<file path="src/rtl/sim_target_sched.sv">
// Scan-synchronous configuration scheduler for the four-target radar simulator.
// Host writes land in shadow registers; active registers load only at a scan boundary or on immediate request.
`timescale 1ns/1ps
module sim_target_sched #(
  parameter int LT_W       = 8,
  parameter int SCAN_CNT_W = 16
) (
  input  logic                  clk,
  input  logic                  reset,
  input  logic                  wr_en,
  input  logic [3:0]            wr_addr,
  input  logic [31:0]           wr_data,
  output logic                  wr_ready,
  input  logic [11:0]           bear,
  output logic [31:0]           angle,
  output logic [31:0]           angle2,
  output logic [31:0]           angle3,
  output logic [31:0]           angle4,
  output logic [9:0]            range,
  output logic [9:0]            range2,
  output logic [9:0]            range3,
  output logic [9:0]            range4,
  output logic [31:0]           angle_mode,
  output logic [31:0]           range_mode,
  output logic [3:0]            target_enable,
  output logic                  pending,
  output logic                  scan_tick,
  output logic                  commit_done,
  output logic [SCAN_CNT_W-1:0] scan_cnt
);

  typedef enum logic [0:0] {IDLE = 1'b0, COMMIT = 1'b1} state_e;

  localparam logic [31:0]     ANGLE_MASK = 32'h0FFF_0FFF;
  localparam logic [31:0]     MODE_MASK  = 32'h0707_0707;
  localparam logic [LT_W-1:0] LT_ONE     = {{(LT_W-1){1'b0}}, 1'b1};

  state_e                  state_q, state_d;
  logic                    s1_q, s2_q, s3_q;
  logic                    scan_tick_q, scan_tick_d;
  logic                    wr_ready_q, wr_ready_d;
  logic                    pending_q, pending_d;
  logic                    commit_done_q, commit_done_d;
  logic [SCAN_CNT_W-1:0]   scan_cnt_q, scan_cnt_d;
  logic [31:0]             sh_angle_q [4];
  logic [31:0]             sh_angle_d [4];
  logic [9:0]              sh_range_q [4];
  logic [9:0]              sh_range_d [4];
  logic [LT_W-1:0]         sh_lt_q [4];
  logic [LT_W-1:0]         sh_lt_d [4];
  logic [31:0]             sh_amode_q, sh_amode_d, sh_rmode_q, sh_rmode_d;
  logic [3:0]              sh_en_q, sh_en_d;
  logic [31:0]             act_angle_q [4];
  logic [31:0]             act_angle_d [4];
  logic [9:0]              act_range_q [4];
  logic [9:0]              act_range_d [4];
  logic [LT_W-1:0]         lt_q [4];
  logic [LT_W-1:0]         lt_d [4];
  logic [31:0]             act_amode_q, act_amode_d, act_rmode_q, act_rmode_d;
  logic [3:0]              act_en_q, act_en_d;
  logic                    tick_s, wr_fire_s, ctrl_wr_s, go_commit_s;
  logic                    unused_bear_s;

  assign unused_bear_s = ^bear[10:0];

  // Next-state logic: shadow writes, boundary detection, aging, commit.
  always_comb begin
    state_d       = state_q;
    pending_d     = pending_q;
    sh_amode_d    = sh_amode_q;
    sh_rmode_d    = sh_rmode_q;
    sh_en_d       = sh_en_q;
    act_amode_d   = act_amode_q;
    act_rmode_d   = act_rmode_q;
    act_en_d      = act_en_q;
    for (int i = 0; i < 4; i++) begin
      sh_angle_d[i]  = sh_angle_q[i];
      sh_range_d[i]  = sh_range_q[i];
      sh_lt_d[i]     = sh_lt_q[i];
      act_angle_d[i] = act_angle_q[i];
      act_range_d[i] = act_range_q[i];
      lt_d[i]        = lt_q[i];
    end

    tick_s      = s3_q & ~s2_q;
    scan_tick_d = tick_s;
    scan_cnt_d  = scan_cnt_q + {{(SCAN_CNT_W-1){1'b0}}, tick_s};
    wr_fire_s   = wr_en & wr_ready_q;
    ctrl_wr_s   = wr_fire_s && (wr_addr == 4'd11);

    if (wr_fire_s) begin
      case (wr_addr)
        4'd0, 4'd1, 4'd2, 4'd3: sh_angle_d[wr_addr[1:0]] = wr_data & ANGLE_MASK;
        4'd4, 4'd5, 4'd6, 4'd7: sh_range_d[wr_addr[1:0]] = wr_data[9:0];
        4'd8:  sh_amode_d = wr_data & MODE_MASK;
        4'd9:  sh_rmode_d = wr_data & MODE_MASK;
        4'd10: sh_en_d    = wr_data[3:0];
        4'd12: begin
          for (int i = 0; i < 4; i++) sh_lt_d[i] = wr_data[8*i +: LT_W];
        end
        default: begin
        end
      endcase
    end else begin
      sh_en_d = sh_en_q;
    end

    if (ctrl_wr_s && wr_data[0]) begin
      pending_d = 1'b1;
    end else begin
      pending_d = pending_q;
    end

    // A counter reaching zero on a scan boundary retires its target; zero itself means forever.
    if (scan_tick_q) begin
      for (int i = 0; i < 4; i++) begin
        if ((lt_q[i] != '0) && act_en_q[i]) begin
          lt_d[i] = lt_q[i] - LT_ONE;
          if (lt_q[i] == LT_ONE) act_en_d[i] = 1'b0;
        end
      end
    end else begin
      act_en_d = act_en_q;
    end

    go_commit_s = (scan_tick_q && (pending_q || (ctrl_wr_s && wr_data[0]))) ||
                  (ctrl_wr_s && wr_data[1]);

    case (state_q)
      IDLE: begin
        if (go_commit_s) state_d = COMMIT;
        else             state_d = IDLE;
      end
      COMMIT: begin
        state_d     = IDLE;
        pending_d   = 1'b0;
        act_amode_d = sh_amode_q;
        act_rmode_d = sh_rmode_q;
        act_en_d    = sh_en_q;
        for (int i = 0; i < 4; i++) begin
          act_angle_d[i] = sh_angle_q[i];
          act_range_d[i] = sh_range_q[i];
          lt_d[i]        = sh_lt_q[i];
        end
      end
      default: state_d = IDLE;
    endcase

    wr_ready_d    = (state_d == IDLE);
    commit_done_d = (state_q == COMMIT);
  end

  // State and register update with asynchronous clear.
  always_ff @(posedge clk or negedge reset) begin
    if (!reset) begin
      state_q       <= IDLE;
      s1_q          <= 1'b0;
      s2_q          <= 1'b0;
      s3_q          <= 1'b0;
      scan_tick_q   <= 1'b0;
      wr_ready_q    <= 1'b1;
      pending_q     <= 1'b0;
      commit_done_q <= 1'b0;
      scan_cnt_q    <= '0;
      sh_amode_q    <= 32'h0;
      sh_rmode_q    <= 32'h0;
      sh_en_q       <= 4'h0;
      act_amode_q   <= 32'h0;
      act_rmode_q   <= 32'h0;
      act_en_q      <= 4'h0;
      for (int i = 0; i < 4; i++) begin
        sh_angle_q[i]  <= 32'h0;
        sh_range_q[i]  <= 10'h0;
        sh_lt_q[i]     <= '0;
        act_angle_q[i] <= 32'h0;
        act_range_q[i] <= 10'h0;
        lt_q[i]        <= '0;
      end
    end else begin
      state_q       <= state_d;
      s1_q          <= bear[11];
      s2_q          <= s1_q;
      s3_q          <= s2_q;
      scan_tick_q   <= scan_tick_d;
      wr_ready_q    <= wr_ready_d;
      pending_q     <= pending_d;
      commit_done_q <= commit_done_d;
      scan_cnt_q    <= scan_cnt_d;
      sh_amode_q    <= sh_amode_d;
      sh_rmode_q    <= sh_rmode_d;
      sh_en_q       <= sh_en_d;
      act_amode_q   <= act_amode_d;
      act_rmode_q   <= act_rmode_d;
      act_en_q      <= act_en_d;
      for (int i = 0; i < 4; i++) begin
        sh_angle_q[i]  <= sh_angle_d[i];
        sh_range_q[i]  <= sh_range_d[i];
        sh_lt_q[i]     <= sh_lt_d[i];
        act_angle_q[i] <= act_angle_d[i];
        act_range_q[i] <= act_range_d[i];
        lt_q[i]        <= lt_d[i];
      end
    end
  end

  assign wr_ready      = wr_ready_q;
  assign angle         = act_angle_q[0];
  assign angle2        = act_angle_q[1];
  assign angle3        = act_angle_q[2];
  assign angle4        = act_angle_q[3];
  assign range         = act_range_q[0];
  assign range2        = act_range_q[1];
  assign range3        = act_range_q[2];
  assign range4        = act_range_q[3];
  assign angle_mode    = act_amode_q;
  assign range_mode    = act_rmode_q;
  assign target_enable = act_en_q;
  assign pending       = pending_q;
  assign scan_tick     = scan_tick_q;
  assign commit_done   = commit_done_q;
  assign scan_cnt      = scan_cnt_q;

endmodule
</file>
<file path="config.mk">
export PLATFORM = ihp-sg13g2
export DESIGN_NAME = sim_target_sched
export DESIGN_NICKNAME = d
export VERILOG_FILES = /design/src/rtl/sim_target_sched.sv
export SDC_FILE = /design/constraint.sdc
export NUM_CORES = 1
export LEC_CHECK = 0
export BUFFER_PORTS_ARGS = -buffer_cell sg13g2_buf_2
export CAP_MARGIN = 20
export CELL_PAD_IN_SITES_DETAIL_PLACEMENT = 0
export CELL_PAD_IN_SITES_GLOBAL_PLACEMENT = 2
export CORE_MARGIN = 20
export CORE_UTILIZATION = 41
export CTS_CLUSTER_DIAMETER = 80
export DETAILED_ROUTE_END_ITERATION = 10
export HOLD_SLACK_MARGIN = 0.1
export PLACE_DENSITY = 0.91
export SLEW_MARGIN = 10
export SYNTH_ARGS = -nofsm -noshare
export SYNTH_HDL_FRONTEND = slang
export SYNTH_SLANG_ARGS = --single-unit
export TNS_END_PERCENT = 10
</file>
<file path="constraint.sdc">
create_clock -name clk -period 1.5 [get_ports clk]
set_clock_uncertainty 0.05 [all_clocks]
set_input_delay 0.075 -clock clk [delete_from_list [all_inputs] [get_ports clk]]
set_output_delay 0.075 -clock clk [all_outputs]
set_load 0.05 [all_outputs]
</file>
==> results.md, run 1 <==
Run status:
- The run finished with clean final reports.

Yosys:
- The area of the mapped netlist is 0.0309 mm^2.
- The dominant cell type by area after synthesis is dfrbpq_1.
- By area the synthesized netlist is led by dfrbpq_1, mux2_1, buf_1.
- For this run, the number of Yosys warnings is 1.
- The number of storage elements in the synthesis netlist is 416.
- For this run, the leading register cell type out of synthesis is dfrbpq_1.
- The sequential element share of the synthesized area is 0.659.
- The area share of the largest cell type after synthesis is 0.659.
- The synthesized netlist contains 37 unique library cells.
- Each instance of the synthesized netlist takes up on average 26.3 um^2.
- The post-synthesis instance total is 1,177.

Flow run:
- The max-cap check violation count is 0.

Global routing:
- The first global-routing pass estimated 87,400 um of wire.
- The most heavily used metal layer in global routing is Metal2.
- In the global route stage, Metal4 resource usage came out at 0.
- Summed over all layers, the global routing overflow is 0.
- The initial antenna violation count is 0.
- In the global route stage, Metal2 resource usage came out at 0.184.
- Across every metal layer, demand over resource in global routing totals 0.0776.
- For this run, global-route usage on Metal3 was measured as 0.131.
- The pin count of the biggest net entering global routing is 9.
- The via count of the first global-routing pass is 10,900.

Clocking:
- In this run the number of H-tree levels came out at 3.
- The maximum number of buffers from clock root to sink is 3.
- The post-CTS setup buffer count is 0.
- The clock transition at the registers of the reported paths is 0.03 ns.
- Clock latency on the worst-skew pair, taken at its later pin, is 0.35 ns.
- In this run, CTS created clock tree buffers numbering 62.
- The clock tree from TritonCTS is done.
- The number of clock sinks is 416.
- The tree is rooted in a buf_8.

Routing:
- The remaining number of nets flagged by the antenna check after routing is 0.
- The wire length after detailed routing is 60,000 um.
- The first detailed-routing pass ran for 6 iterations.
- The number of design rule violations left after detail routing is 0.
- The initial DRC count is 317.
- The post-detailed-route via-to-cell ratio is 6.05.
- The average routed wire per standard cell is 37.2 um.
- The vias after detailed routing is 9,752.

Timing:
- The count of endpoints failing setup in the final report is 0.
- Setup repair after global routing could not meet its margin everywhere.
- The count of endpoints failing hold in the final timing report is 0.
- Of the available clock period, the critical path in the final layout requires 0.943.
- The number of max-fanout violations in the final report was 0.
- The number of slew-limit violations in the final report was 0.
- The total negative setup slack is 0 ns.
- The final critical-path required period is 1.41 ns.
- Measured against its own limit, the worst slew margin works out to 0.842.
- The timing-limited maximum frequency is 707 MHz.
- The slew at the pin closest to its max-slew limit is 0.395 ns.
- The worst-case setup margin in the final layout is 0.0859 ns.

Final layout:
- At the end of the flow the core is filled with cells to 0.505.
- The final standard cell area without fillers is 0.0371 mm^2.
- Leaving out fill and tap cells, the most frequent cells in the layout are dfrbpq_1, mux2_1, buf_2.
- The count of antenna diodes in the layout is 0.
- The share of cells above drive strength 1 is 0.225.
- The filler cells instantiated in the layout total 3,821.
- The layout overhead on the synthesized area is 20.0%.
- The net count reported at finish is 1,659.
- Leaving out fill and tap cells, the most frequent cell in the layout is dfrbpq_1.

Place:
- Routability-driven placement finished with a final weighted congestion of 0.541.
- In this run the cell area measured after placement is 0.0337 mm^2.
- The post-placement setup slack is 0.0474 ns.
- During placement, the flow inserted port buffers numbering 223.
- The placed wire-length estimate after detailed placement is 45,800 um.

Die:
- Measured along the y axis, the die boundary spans 315 um.
- 307 I/O pins were placed.
- The total area inside the core boundary comes to 0.0736 mm^2.
- The overall die width is 315 um.
- The full die area is 0.0990 mm^2.
- The design received a total of 0 well taps at floorplan.
- The initial utilization of the core area, before any placement, comes to 0.421.
- The number of rows created at floorplan is 71.

Power:
- The worst ir drop on vdd is 17,100 uV.
- The design draws 38.8 mW.
- The power density of the placed cells is 1050 mW/mm^2.
- The leakage power figure is 2580 nW.

Critical path:
- In this design, the stage delay of the slowest critical-path cell is 0.33 ns.
- The family with the most delay on the worst path is simple AND/OR/NAND/NOR gates.
- The critical path goes through nand2b_2 -> nor3_2 -> nor2b_2 -> buf_4 -> mux2_1.
- The reg-to-reg setup timing slack is 0.09 ns.
- The critical path endpoint category is a flop.
- Together, buffers and inverters on the worst path number 1.
- The category of the worst setup path launch point is a flop.
- The arrival time at the worst endpoint is 1.59 ns.
- The largest fanout of any net on the critical path is 8.
- STA puts the critical path data required time at 1.68 ns.
- The largest individual stage delay along the critical path comes from the cell nor2b_2.
- The critical path class is flop to flop.

Min path:
- The kind of path behind the tightest hold check is primary input to async pin.
Yosys cell counts, types with 2 or more instances:
master / count
a21o_1: 3
a21oi_1: 15
a22oi_1: 14
and2_1: 9
buf_1: 118
buf_16: 2
buf_2: 10
buf_4: 6
buf_8: 15
dfrbpq_1: 416
inv_1: 19
mux2_1: 376
nand2_1: 31
nand2_2: 2
nand2b_1: 11
nand3_1: 6
nand3b_1: 7
nand4_1: 3
nor2_1: 13
nor2b_1: 12
nor3_1: 9
nor3_2: 4
nor4_1: 8
nor4_2: 2
o21ai_1: 23
or2_1: 12
or3_1: 4
or4_1: 3
xnor2_1: 14
xor2_1: 3
report_power, final:
group / switching (mW) / internal (mW)
clock: 3.15 / 5.88
sequential: 1.53 / 19.9
combinational: 5.18 / 3.21
logic make-up (layout without fill, tap and decap cells):
kind of cell           after synthesis  in the layout  synth area share
AO/OA/AOI/OAI                       55             55            0.0173
XOR/XNOR                            17             17           0.00798
buffers and inverters              170            534            0.0511
flip-flops                         416            416             0.659
multiplexers                       376            376             0.221
other                                1             72          0.000235
AND/OR/NAND/NOR                    142            142            0.0442
metrics by stage:
stage	hold slack (ns)	instances
after global placement	0.117	1498
after floorplan	0.0572	1248
after global routing	0.100	1612
final	0.127	1612
after detailed placement	0.117	1503
after CTS	0.104	1610
state kept, by name (all words and copies together) (netlist names), 16 cells and up:
register    count
sh_angle_q     96
sh_range_q     40
lt_q           32
sh_lt_q        32
angle2         24
angle3         24
angle4         24
angle          24
scan_cnt       16
routing by layer:
metal   wire (um)  up-vias
Metal1          -     5154
Metal4        278        0
Metal5          0        -
Metal2      32000     4541
Metal3      27700       57
final timing paths:
| path | from | cells after the start | end |
|---|---|---|---|
| setup reg to reg | wr_ready | 5 | sh_angle_q[16] |
| setup / recovery | wr_ready | 5 | sh_angle_q[16] |
| max in group asynchronous | reset | 5 | angle3[25] |
| hold / removal | reset | 2 | range2[7] |
| hold reg to reg | s1_q | 0 | s2_q |
| min in group clk | s1_q | 0 | s2_q |
final cells by class:
cell class	instances	area (um^2)	share of cell area
Clock buffer	66	2780	0.0748
Tie cell	72	523	0.0141
Clock inverter	2	16.3	0.000440
Timing Repair Buffer	447	4350	0.117
Sequential cell	416	20400	0.549
Inverter	19	103	0.00279
Multi-Input combinational cell	590	8970	0.242
worst reg2reg max path, stage by stage (launching register included):
cell and delay [ns]:
dfrbpq_1 0.17, nand2b_2 0.17, nor3_2 0.14, nor2b_2 0.33, buf_4 0.25, mux2_1 0.18
repair_timing:
item	CTS	global route
resized for setup	0	1
setup endpoints to repair	0	12
hold endpoints to repair	144	1
hold buffers	39	2
Power figures use the tool's default switching activity.
==> inputs of run 2 (changes only) <==
--- a/config.mk
+++ b/config.mk
@@ -15,6 +15,7 @@
 export DETAILED_ROUTE_END_ITERATION = 10
 export HOLD_SLACK_MARGIN = 0.1
 export PLACE_DENSITY = 0.91
+export SETUP_SLACK_MARGIN = 0.4
 export SLEW_MARGIN = 10
 export SYNTH_ARGS = -nofsm -noshare
 export SYNTH_HDL_FRONTEND = slang
==> run 2 against run 1 <==
Against the previous run:
- the flow now finishes with violations (hold timing)
- core utilization is 0.72 points higher
- critical path depth stayed put
- cell count is 0.74% higher
- sequential share of layout area is 0.71 points lower
- combinational power is 0.5% higher
- die area stayed put
- first-iteration DRC count is 21% higher
- via count is 0.25% lower
- sequential cell count stayed put
- largest cell class unchanged
==> results.md, run 2 (synthesis gave the netlist of run 1 again) <==
Clocking:
- Clock-pin slew was measured on the worst setup and hold paths at 0.03 ns.
- The tree is rooted in a buf_8.
- The clock reaches the later pin of the worst-skew pair after 0.35 ns.
- The clock tree from TritonCTS is done.
- The H-tree was split into 3 levels.
- In this run the deepest clock path goes through 3 buffers.
- The number of clock sinks is 416.
- The hold buffer count at cts is 40.
- The total CTS buffers is 63.

Timing:
- The remaining max-slew budget at the tightest pin is 0.866.
- The tightest hold path in the finished design has a slack of -0.0659 ns.
- Timing would allow up to 822 MHz.
- The worst-case setup margin in the final layout is 0.283 ns.
- Of the available clock period, the critical path in the final layout requires 0.811.
- The total negative setup slack is 0 ns.
- The count of endpoints failing setup in the final report is 0.
- The slew at the pin closest to its max-slew limit is 0.337 ns.
- The number of slew-limit violations in the final report is 0.
- Setup repair after global routing could not meet its margin everywhere.
- The smallest clock period supported by the final layout is computed as 1.22 ns.
- The number of max-fanout violations in the final report is 0.
- The count of endpoints failing hold in the final timing report is 7.

Final layout:
- The net count reported at finish is 1,668.
- The count of antenna diodes in the layout is 0.
- The number of flip-flops under the largest register name is 96.
- Compared with the post-synthesis result, the final layout area differs by 21.7%.
- The largest registers in the layout are sh_angle_q x96, sh_range_q x40.
- The filler cells instantiated in the layout total 3,766.
- Summing all flip-flop and latch instances after layout gives 0.0204 mm^2.
- The most common library cell in the layout ignoring fill and taps is dfrbpq_1.
- After the flow finishes, the layout carries non-filler instances totaling 1,624.
- Ranked by flip-flop count, first place goes to sh_angle_q.
- In the final layout, the share of cells above drive strength 1 is 0.246.
- In the layout the commonest cells are dfrbpq_1, mux2_1, buf_2.
- The multi-input combinational cells in the finished layout cover a total of 0.00901 mm^2.

Critical path:
- The category of the worst setup path launch point is a flop.
- The largest fanout of any net on the critical path is 8.
- The critical path class is flop to flop.
- The largest incremental delay on the critical path is 0.20 ns.
- The critical path goes through nand2b_2 -> nor3_2 -> buf_1 -> buf_2 -> mux2_1.
- The data required time of the critical path is 1.67 ns.
- The combined buffer and inverter count along the critical path is 2.
- The worst setup path is captured at a flop.
- Broken down by cell family, the worst path's largest delay share belongs to buffers and inverters.
- Among all stages on the critical path, the largest delay is contributed by buf_2.
- The arrival time at the worst endpoint is 1.39 ns.

Global routing:
- The via count of the first global-routing pass is 11,000.
- The initial antenna violation count is 0.
- The final global-route overflow total is 0.
- The first-pass GRT wire length is 87,400 um.
- The pin count of the biggest net entering global routing is 9.
- The overall track demand over capacity in global routing is 0.0775.

Routing:
- Wire segments on Metal4 add up to 387 um in the final route.
- The initial DRC count is 382.
- Summed over all layers, the routed wires come to 60,100 um.
- For this block, the via count after detailed routing is 9,728.
- The average routed wire per standard cell is 37.0 um.
- The routed length on Metal3 is 27,500 um.
- The detailed router put a total of 32,200 um of wire on Metal2.
- The detail route stage leaves a number of antenna-violating nets equal to 0.
- Before antenna repair, the detailed router went through 4 iterations.
- The number of design rule violations left after detail routing is 0.
- The post-detailed-route via-to-cell ratio is 5.99.

Place:
- The count of buffers added on input and output ports is 223.
- The wire-length estimate of the detail-placed layout is 44,900 um.
- Prior to clock tree synthesis, the placed netlist has a worst setup slack of 0.107 ns.
- At the end of routability-driven placement, the weighted congestion stood at 0.546.
- Including well taps, the total number of placed cells is 1,481.

Die:
- The number of rows created at floorplan is 71.
- During tapcell insertion the tool placed 0 well taps.
- In this run the standard cell core region covers 0.0736 mm^2.
- The die covers 0.0990 mm^2.
- The count of pins on the block boundary is 307.
- The overall die width is 315 um.
- The floorplan die height is 315 um.
- The initial utilization of the core area, before any placement, comes to 0.421.

Power:
- The overall power consumption is 38.9 mW.
- IR analysis of the VDD net gives a maximum drop of 9420 uV.
- The leakage power figure is 2570 nW.
- In this run the power density over the cells is 1030 mW/mm^2.

Run status:
- The flow ran to the end, but the final reports show violations.
- The checks that failed: hold timing.

Flow run:
- The max-cap check violation count is 0.

Min path:
- The kind of path behind the tightest hold check is primary input to flop.
-- run 2: cell types whose count changed in the layout (fill, tap and decap cells not counted), moves of 4 or more --
cell      before  now
buf_1        124  120
buf_16        56   61
dfrbpq_1     416  403
and2_2         0    5
buf_8         23   35
and2_1         9    4
buf_2        262  256
dfrbpq_2       0   13
-- run 2: path summary, 6_finish.rpt --
| path | startpoint | end | depth (start not counted) | slack [ns] |
|---|---|---|---|---|
| max reg2reg | wr_ready | sh_lt_q[15] | 5 | 0.28 |
| max | wr_ready | sh_lt_q[15] | 5 | 0.28 |
| min | wr_data[18] | sh_rmode_q[18] | 2 | -0.07 |
| max in group asynchronous | reset | sh_range_q[30] | 5 | 0.41 |
| min reg2reg | s1_q | s2_q | 0 | 0.14 |
| min in group asynchronous | reset | angle[16] | 3 | 0.46 |
-- run 2: power by group --
group / internal [mW] / switching (mW)
combinational: 3.24 / 5.18
clock: 5.89 / 3.15
sequential: 19.9 / 1.53
total: 29.0 / 9.86
-- run 2: metrics by stage --
stage,utilization,hold slack [ns],instance area (um^2)
3_5_place_dp,0.457,0.118,33600
6_report,0.512,-0.0659,37700
3_3_place_gp,0.457,0.119,33600
4_1_cts,0.508,-0.106,37400
5_1_grt,0.512,-0.111,37700
2_1_floorplan,-,0.0572,31500
-- run 2: area by class of cell --
type                    count  share of cell area
clock buffers              66              0.0737
clock inverters             6             0.00120
inverters                  19             0.00275
multi-input cells         590               0.239
flip-flops and latches    416               0.542
tie cells                  72              0.0139
repair buffers            455               0.127
-- run 2: per-layer routing --
metal   vias up  global-route usage  part of all wire
Metal1     5165                   -                 -
Metal2     4505               0.183              0.54
Metal3       58               0.132              0.46
Metal4        0                   0            0.0064
Metal5        -                   0                 0
-- run 2: what timing repair did --
item / 4_1_cts / 5_1_grt
setup buffers: 18 / 13
pin swaps: 8 / 6
gates resized for setup: 21 / 17
setup endpoints to repair: 268 / 366
hold endpoints to repair: 141 / 10
==> inputs of run 3 (changes only) <==
==> constraint.sdc (replaced) <==
create_clock -name clk -period 1.23 [get_ports clk]
set_clock_uncertainty 0.05 [all_clocks]
set_input_delay 0.0615 -clock clk [delete_from_list [all_inputs] [get_ports clk]]
set_output_delay 0.0615 -clock clk [all_outputs]
set_load 0.05 [all_outputs]
==> run 3 against run 2 <==
Against the previous run:
- the run now ends clean
- count of clock-buffer cells in the layout rose by 1
- fmax rose by 1.9%
- worst hold slack improved by 0.13 ns
- register-to-register slack got worse by 0.25 ns
- global-route usage barely moved
- sequential cell count did not move
- total power rose by 31%
- worst setup slack got worse by 0.25 ns
- critical path depth rose by 2
- routed wire length rose by 5.4%
- final area rose by 11%
==> results.md, run 3 (synthesis gave the netlist of run 1 again) <==
Global routing:
- Global routing finished with a remaining overflow of 0.
- For this run, the total global-route usage over all layers was measured as 0.0773.
- The initial antenna violation count came to 0.
- Entering global routing, the biggest net connects 9 pins.
- The first-pass GRT wire length is 87,700 um.
- The via count of the first global-routing pass is 11,200.

Routing:
- After detailed routing, the number of remaining DRC violations is 0.
- The Metal4 wire length is 557 um.
- The length of routed wiring on Metal2 is 34,900 um.
- Summed over all nets, wire length on Metal3 after detailed routing comes to 27,900 um.
- Wires add up to 63,400 um.
- Routed signal wires occupy layers up through Metal4.
- The average routed wire per standard cell is 38.7 um.
- The vias after detailed routing is 9,994.
- The initial DRC count is 390.
- The number of iterations in the first detailed-routing pass is 4.
- The post-detailed-route via-to-cell ratio is 6.10.
- The detail route stage leaves a number of antenna-violating nets equal to 0.

Power:
- The overall power consumption is 51.1 mW.
- For this design the static power due to leakage is 2470 nW.
- Power spread over the standard cell area amounts to 1220 mW/mm^2.
- The worst ir drop on vdd is 11,700 uV.

Critical path:
- The cell repeated most along the worst path is mux2_1.
- The largest incremental delay on the critical path is 0.23 ns.
- The critical path endpoint category is a flop.
- Across all register-to-register paths, the minimum setup slack is 0.04 ns.
- The worst setup path is of the flop to flop kind.
- The highest-delay cell along the critical path is dfrbpq_2.
- Data on the critical path is required at its endpoint by 1.41 ns.
- The startpoint of the lowest-slack register-to-register path is scan_tick.
- Traced cell by cell, the critical path runs through buf_8 -> nand3b_1 -> buf_2 -> buf_1 -> nor3_2 -> mux2_1 -> mux2_1.
- The arrival time at the worst endpoint is 1.37 ns.
- Along the worst path, the maximum fanout reaches 8.
- The depth of the most critical reg-to-reg path is 7.
- STA classifies the critical path startpoint as a flop.
- In this run the critical register-to-register path is captured at lt_q[5].

Timing:
- After routing, the total negative slack on setup checks comes to 0 ns.
- The timing-limited maximum frequency is 837 MHz.
- The share of the cycle needed by the critical path after routing is 0.971.
- The count of endpoints failing hold in the final timing report is 0.
- Final hold analysis gives a worst-case slack of 0.0613 ns.
- The count of endpoints failing setup in the final report is 0.
- The worst-case setup margin in the final layout is 0.0355 ns.
- Setup repair after global routing could not meet its margin everywhere.
- The number of max-fanout violations in the final report is 0.
- The clock period could shrink to 1.19 ns.
- Measured against its own limit, the worst slew margin works out to 0.892.
- The number of slew-limit violations in the final report is 0.
- The slew at the pin closest to its max-slew limit is 0.271 ns.

Clocking:
- At the later pin of the worst-skew pair, clock insertion delay measures 0.34 ns.
- The number of levels the H-tree was split into is 3.
- No sink is reached through more buffers than the 3 on the longest clock path.
- After clock tree synthesis, the clock-pin slew on the worst setup and hold paths is 0.03 ns.
- The clock net in this run drives a total of 416 sinks.
- The total CTS buffers is 63.
- The root buffer cell is buf_8.
- TritonCTS built the clock tree.

Die:
- The initial utilization of the core area, before any placement, comes to 0.421.
- The number of rows created at floorplan is 71.
- The overall die width is 315 um.
- For this design the top-level I/O count stands at 307.
- The full die area is 0.0990 mm^2.
- The floorplan step set the die height to 315 um.
- The core region area is 0.0736 mm^2.
- The flow inserted 0 tap cells.

Final layout:
- The largest register by flop count is sh_angle_q.
- The final standard cell area without fillers is 0.0418 mm^2.
- The layout overhead on the synthesized area is 35.0%.
- Excluding fillers, the count of instances in the completed layout stands at 1,639.
- The number of flip-flops under the largest register name is 96.
- The post-route core utilization is 0.568.
- In the final layout, the share of cells above drive strength 1 is 0.370.
- Leaving out fill and tap cells, the most frequent cells in the layout are mux2_1, dfrbpq_1, buf_8.
- The count of antenna diodes in the layout is 0.
- The most common library cell in the layout ignoring fill and taps is mux2_1.
- The largest registers in the layout are sh_angle_q x96, sh_range_q x40.
- For this run, the post-layout net count is 1,683.

Min path:
- The worst hold path belongs to the class primary input to flop.
- The number of instances on the worst hold path is 4.
- The beginning of the worst hold path is wr_addr[1].
- The end point of the most critical hold path is sh_amode_q[9].

Flow run:
- Max-cap violations in this run came to 0.

Place:
- The number of buffers inserted by port buffering is 223.
- The cell area reported after detailed placement is 0.0342 mm^2.
- At the end of routability-driven placement, the weighted congestion stood at 0.545.
- The number of cells after detailed placement is 1,514.
- The placed wire-length estimate after detailed placement is 45,900 um.
- The post-placement setup slack is -0.0264 ns.

Run status:
- The flow ran to the end, and the final reports show no timing, DRC or antenna violations.
[run 3: changes by cell type in the layout (fill, tap and decap cells not counted), sizes merged]
| cell | before | now |
|---|---|---|
| inv | 25 | 24 |
| dlygate4sd3 | 40 | 38 |
| buf | 481 | 499 |
[run 3: worst max-delay path by stage]
stage	depth (start not counted)	from	to
after CTS	6	wr_ready	sh_angle_q[5]
after global routing	7	scan_tick	lt_q[5]
after global placement	5	wr_ready	sh_angle_q[114]
after detailed placement	5	wr_ready	sh_angle_q[100]
after floorplan	5	scan_cnt[0]	scan_cnt[15]
final	7	scan_tick	lt_q[5]
[run 3: timing repair]
item,in CTS,in global routing
hold buffers,36,2
pin swaps,4,62
resized for setup,14,555
setup endpoints to repair,548,586
setup buffers,10,5
endpoints found under the hold margin,169,13
[run 3: metal layers]
layer   up-vias  global-route usage
Metal4        0                   0
Metal1     5211                   -
Metal2     4710               0.184
Metal5        -                   0
Metal3       73               0.130
[run 3: power by group]
part	switching (mW)	internal, mW
Clock	3.91	7.24
Combinational	6.51	6.52
Sequential	2.32	24.6
[run 3: area by class of cell]
class | count | area [um^2]
Clock inverter | 5 | 36.3
Multi-Input combinational cell | 590 | 9140
Sequential cell | 416 | 20600
Tie cell | 72 | 523
Fill cell | 3413 | 31800
Timing Repair Buffer | 470 | 8530
Clock buffer | 67 | 2800
Inverter | 19 | 109
[run 3: critical path: cells and delay by family (launching register included)]
kind / cells / cell delay (ns)
buffers and inverters: 3 / 0.33
AND/OR/NAND/NOR: 2 / 0.20
flip-flops: 1 / 0.23
multiplexers: 2 / 0.28
